## config.mk

```make
export PLATFORM = asap7
export DESIGN_NAME = sobol_fp16_scheduler
export DESIGN_NICKNAME = d
export VERILOG_FILES = /design/src/rtl/sobol_fp16_scheduler_pkg.sv /design/src/rtl/sobol_fp16_scheduler_cvt.sv /design/src/rtl/sobol_fp16_scheduler.sv
export SDC_FILE = /design/constraint.sdc
export NUM_CORES = 2
export LEC_CHECK = 0
export BUFFER_PORTS_ARGS = -buffer_cell BUFx2_ASAP7_75t_R
export CAP_MARGIN = 15
export CORE_UTILIZATION = 55
export CORNER = BC
export CTS_CLUSTER_DIAMETER = 5
export CTS_CLUSTER_SIZE = 20
export DETAILED_ROUTE_END_ITERATION = 10
export PLACE_DENSITY = 0.73
export SLEW_MARGIN = 20
export SYNTH_ARGS = -nofsm -noshare
export SYNTH_HDL_FRONTEND = slang
export SYNTH_MEMORY_MAX_BITS = 65536
export SYNTH_SLANG_ARGS = --single-unit
```

## constraint.sdc

```tcl
# times in ps, capacitances in fF
create_clock -name clk -period 1230 [get_ports clk]
set_input_delay 123 -clock clk [delete_from_list [all_inputs] [get_ports clk]]
set_output_delay 123 -clock clk [all_outputs]
set_load 1 [all_outputs]
```

## src/rtl/sobol_fp16_scheduler_pkg.sv

```systemverilog
// Shared types, default sizes and helpers for the Sobol FP16 scheduler.
// Holds the FSM state enum and the trailing-zero count used to select direction numbers.
package sobol_pkg;

    localparam int NUM_DIM    = 4;
    localparam int IDX_W      = 16;
    localparam int FP_EXP_W   = 5;
    localparam int FP_MAN_W   = 11;
    localparam int FP_MIN_EXP = 10;

    typedef enum logic [0:0] {IDLE, RUN} state_t;

    // Callers zero-extend an IDX_W-bit index, so this equals ctz over IDX_W bits.
    function automatic logic [4:0] ctz(input logic [31:0] v);
        logic [4:0] r;
        r = 5'd0;
        for (int i = 31; i >= 0; i--) begin
            if (v[i]) r = 5'(i);
        end
        return r;
    endfunction

endpackage

```

## src/rtl/sobol_fp16_scheduler_cvt.sv

```systemverilog
// Shared INT32 -> FP16 converter: exponent is the MSO index clamped at FP_MIN_EXP,
// mantissa is the 11 bits starting at that position.
module sobol_fp16_scheduler_cvt
    import sobol_pkg::*;
(
    input  logic [31:0]                  x,
    output logic [FP_EXP_W+FP_MAN_W-1:0] fp16
);

    function automatic logic [FP_EXP_W+FP_MAN_W-1:0] int_to_fp16(input logic [31:0] v);
        logic [FP_EXP_W-1:0] e;
        logic [31:0]         sh;
        e = FP_EXP_W'(FP_MIN_EXP);
        for (int i = FP_MIN_EXP + 1; i < 32; i++) begin
            if (v[i]) e = FP_EXP_W'(i);
        end
        sh = v >> (e - FP_EXP_W'(FP_MIN_EXP));
        return {e, sh[FP_MAN_W-1:0]};
    endfunction

    assign fp16 = int_to_fp16(x);

endmodule

```

## src/rtl/sobol_fp16_scheduler.sv

```systemverilog
// NUM_DIM-dimensional Gray-code Sobol sequencer streaming FP16 samples dim-by-dim
// through one shared converter over a valid/ready port.
module sobol_fp16_scheduler #(
    parameter int  NUM_DIM = sobol_pkg::NUM_DIM,
    parameter int  IDX_W   = sobol_pkg::IDX_W,
    localparam int DIM_W   = $clog2(NUM_DIM)
) (
    input  logic             clk,
    input  logic             rst,
    input  logic             cfg_we,
    input  logic [DIM_W-1:0] cfg_dim,
    input  logic [4:0]       cfg_bit,
    input  logic [31:0]      cfg_data,
    input  logic             start,
    input  logic             stop,
    output logic             busy,
    output logic             done,
    output logic             out_valid,
    input  logic             out_ready,
    output logic [15:0]      out_fp16,
    output logic [DIM_W-1:0] out_dim,
    output logic             out_last,
    output logic [IDX_W-1:0] out_idx
);
    import sobol_pkg::*;

    state_t           state, state_nxt;
    logic [31:0]      v_tab [NUM_DIM][32];
    logic [31:0]      x_reg [NUM_DIM];
    logic [DIM_W-1:0] dptr;
    logic [IDX_W-1:0] idx;
    logic             stop_pend;
    logic             done_q;
    logic             xfer, last_dim, run_end;
    logic [IDX_W-1:0] idx_inc;
    logic [4:0]       vsel;
    logic [31:0]      x_cur;

    assign last_dim = (dptr == DIM_W'(NUM_DIM - 1));
    assign xfer     = (state == RUN) && out_ready;
    // A run ends only on a point boundary: after the last dim of the final or stop-requested point.
    assign run_end  = xfer && last_dim && ((&idx) || stop_pend);
    assign idx_inc  = idx + IDX_W'(1);
    assign vsel     = ctz(32'(idx_inc));
    assign x_cur    = x_reg[dptr];

    always_comb begin
        state_nxt = state;
        case (state)
            IDLE:    if (start) state_nxt = RUN;
            RUN:     if (run_end) state_nxt = IDLE;
            default: state_nxt = IDLE;
        endcase
    end

    always_ff @(posedge clk) begin
        if (rst) begin
            state     <= IDLE;
            dptr      <= '0;
            idx       <= '0;
            stop_pend <= 1'b0;
            done_q    <= 1'b0;
            for (int d = 0; d < NUM_DIM; d++) begin
                x_reg[d] <= '0;
                for (int k = 0; k < 32; k++) v_tab[d][k] <= '0;
            end
        end else begin
            state  <= state_nxt;
            done_q <= run_end;
            if (state == IDLE) begin
                stop_pend <= 1'b0;
                if (cfg_we) v_tab[cfg_dim][cfg_bit] <= cfg_data;
                if (start) begin
                    dptr <= '0;
                    idx  <= '0;
                    for (int d = 0; d < NUM_DIM; d++) x_reg[d] <= '0;
                end
            end else begin
                if (stop) stop_pend <= 1'b1;
                if (run_end) begin
                    stop_pend <= 1'b0;
                end else if (xfer) begin
                    if (!last_dim) begin
                        dptr <= dptr + DIM_W'(1);
                    end else begin
                        // Antonov-Saleev step: all dims advance together at the point boundary.
                        dptr <= '0;
                        idx  <= idx_inc;
                        for (int d = 0; d < NUM_DIM; d++) x_reg[d] <= x_reg[d] ^ v_tab[d][vsel];
                    end
                end
            end
        end
    end

    sobol_fp16_scheduler_cvt u_cvt (
        .x    (x_cur),
        .fp16 (out_fp16)
    );

    assign busy      = (state != IDLE);
    assign done      = done_q;
    assign out_valid = (state == RUN);
    assign out_dim   = dptr;
    assign out_last  = last_dim;
    assign out_idx   = idx;

endmodule

```

==> metrics.txt <==
status finished with violations; violated checks max-slew violations; Pre-antenna DRT Iters 5; Hold Buf Count CTS 0; DR DRC count 0; async set-reset flop share out of synthesis 0; routability cong. 0.628; vias in the first global route 103,779; grt M2 use 0.374; Clock Latency Late Sink 104 ps; synthesized area per cell 0.136 µm²; Synth Instances 11,971; M2 Wirelength 14.8 mm; Nets 11,156; H-tree levels 5; area grow syn2layout 7.56%; IO Count 83; Fillers 13,322; Mapped Area 1620 µm²; Worst EP arrival 872 ps; Critical Path Sink Type output pin; fmax 1.01 GHz; startpoint types flip-flop; DPL Wire Length 25.5 mm; Initial Util 0.554; Vias/cell 10.1; top post-synthesis cells by count OA21x2 (2,922), DFFHQNx1 (2,199), OAI21x1 (2,132); CTS sink cnt 2,199; critical path required time 1107 ps; headroom to the max-slew limit -0.122; Tcrit/Tclk final 0.809; core box area 2930 µm²; Place WS 368 ps; Multi-input gate area 870 µm²; share of post-route cells with drive strength above 1 0.390; Yosys top cell area share 0.395; Leakage 1250 nW; CTS Buffer Depth 4; final hold slack 35.1 ps; fin crit period 995 ps; Final TNS setup 0 ps; CTS clock-pin slew for the worst setup and hold paths 9 ps; GR Layer Usage M3 0.330; root buf cell BUFx16f; predominant post-synthesis flop cell DFFHQNx1; CTS tree built; pin count of the biggest net entering global routing 144; WL final 45.2 mm; gr ovfl total 0; Die W 56.3 µm; number of diodes 0; ranking of synthesized cells by area DFFHQNx1 (40%), OA21x2 (18%), OAI21x1 (15%), BUFx2 (6.0%), AND3x1 (4.9%); routed len/inst 3.78 µm; Pwr Total 9.17 mW; DRT iter0 DRCs 2,527; # rows 200; max cap viols 0; Yosys Warn Count 1; worst slew pin tran 359 ps; max-slew violations 56; first-pass GRT wire length 64.7 mm; RSZ-0062 raised after global routing no; max reg flops 2,048; Post-CTS Setup Bufs 0; distinct cell type count after synthesis 48; Setup WS post-layout 235 ps; CTS buffer count 302; largest vdd supply drop 5410 µV; Synth area leader DFFHQNx1; Die Ht 56.3 µm; Hold/Removal Path Class reg -> reg; Finish-stage setup viols 0; M3 wire len 21.5 mm; routed wl M4 7.25 mm; M4 Usage GRT 0.0636; GRT Util Overall 0.164; sequential cell area 641 µm²; Final ANT Viol Nets 0; post-synthesis sequential area ratio 0.395; port bufs 82; Hold Fails Final Rpt 0; Post-CTS Resized 0; WS Path Type reg -> out; CP Max Fanout 62; Clock Skews 12.5 ps; GRT busiest layer M2; Final Core Density 0.596; vias 120,377; die area 3170 µm²; PD cells 5250 nW/µm²; net count after synthesis 12,016; Yosys reg bits 2,199; most common cell in the netlist OA21x2
-- through the flow --
stage / cells / instance area, µm²
2_1_floorplan: 11971 / 1620
3_3_place_gp: 11390 / 1560
3_5_place_dp: 11391 / 1560
4_1_cts: 11938 / 1740
5_1_grt: 11956 / 1750
6_report: 11956 / 1750
-- worst paths after layout --
path / startpoint / end / slack, ps / depth (start not counted)
setup / recovery: flip-flop / out_fp16[9] / 235 / 15
hold / removal: x_reg[3][10] / x_reg[3][10] / 35 / 1
setup reg to reg: out_idx[0] / x_reg[3][13] / 501 / 15
hold reg to reg: x_reg[3][10] / x_reg[3][10] / 35 / 1
-- cells in the final DEF (no fill, tap or decap), drive strengths merged, types with 166 or more instances in the layout --
master  count
AND3      900
AO21      692
NAND2     166
OAI21    2132
BUF       713
AO22      197
INV       212
AND2      278
OA21     2922
DFFHQN   2199
-- report_power, final --
group / switching, mW / leakage, nW / total, mW / internal, mW
registers: 0.0241 / 363 / 2.76 / 2.74
clock network: 1.53 / 174 / 5.43 / 3.91
logic: 0.515 / 716 / 0.974 / 0.459
-- kinds of logic after synthesis --
logic type,synth area share
buf+inv,0.0714
compound gates,0.433
simple gates,0.0975
flops,0.395
xor+xnor,0.00271
-- layer usage --
| layer | share of wire | up-vias |
|---|---|---|
| M2 | 0.33 | 67797 |
| M5 | 0.035 | 24 |
| M1 | - | 41662 |
| M3 | 0.48 | 9886 |
| M7 | 0.000066 | - |
| M4 | 0.16 | 1006 |
| M6 | 0.00046 | 2 |
-- layout make-up --
type	count	area share
clock buffers	416	0.0899
clock inverters	131	0.0131
inverters	119	0.00300
multi-input cells	8192	0.498
flip-flops and latches	2199	0.367
well taps	602	0.0101
repair buffers	297	0.0182
-- critical path: stages, from the launching register on --
cell and delay, ps:
DFFHQNx2 104, BUFx3 71, INVx1 91, AO21x1 35, OA221x2 29, OA221x2 24
OA211x2 22, AO21x1 58, NAND2x1 128, INVx2 42, OA31x2 29, AO32x1 25
OA21x2 15, AO222x2 30, AO21x1 19, BUFx2 16
(Power assumes the default switching activity.)
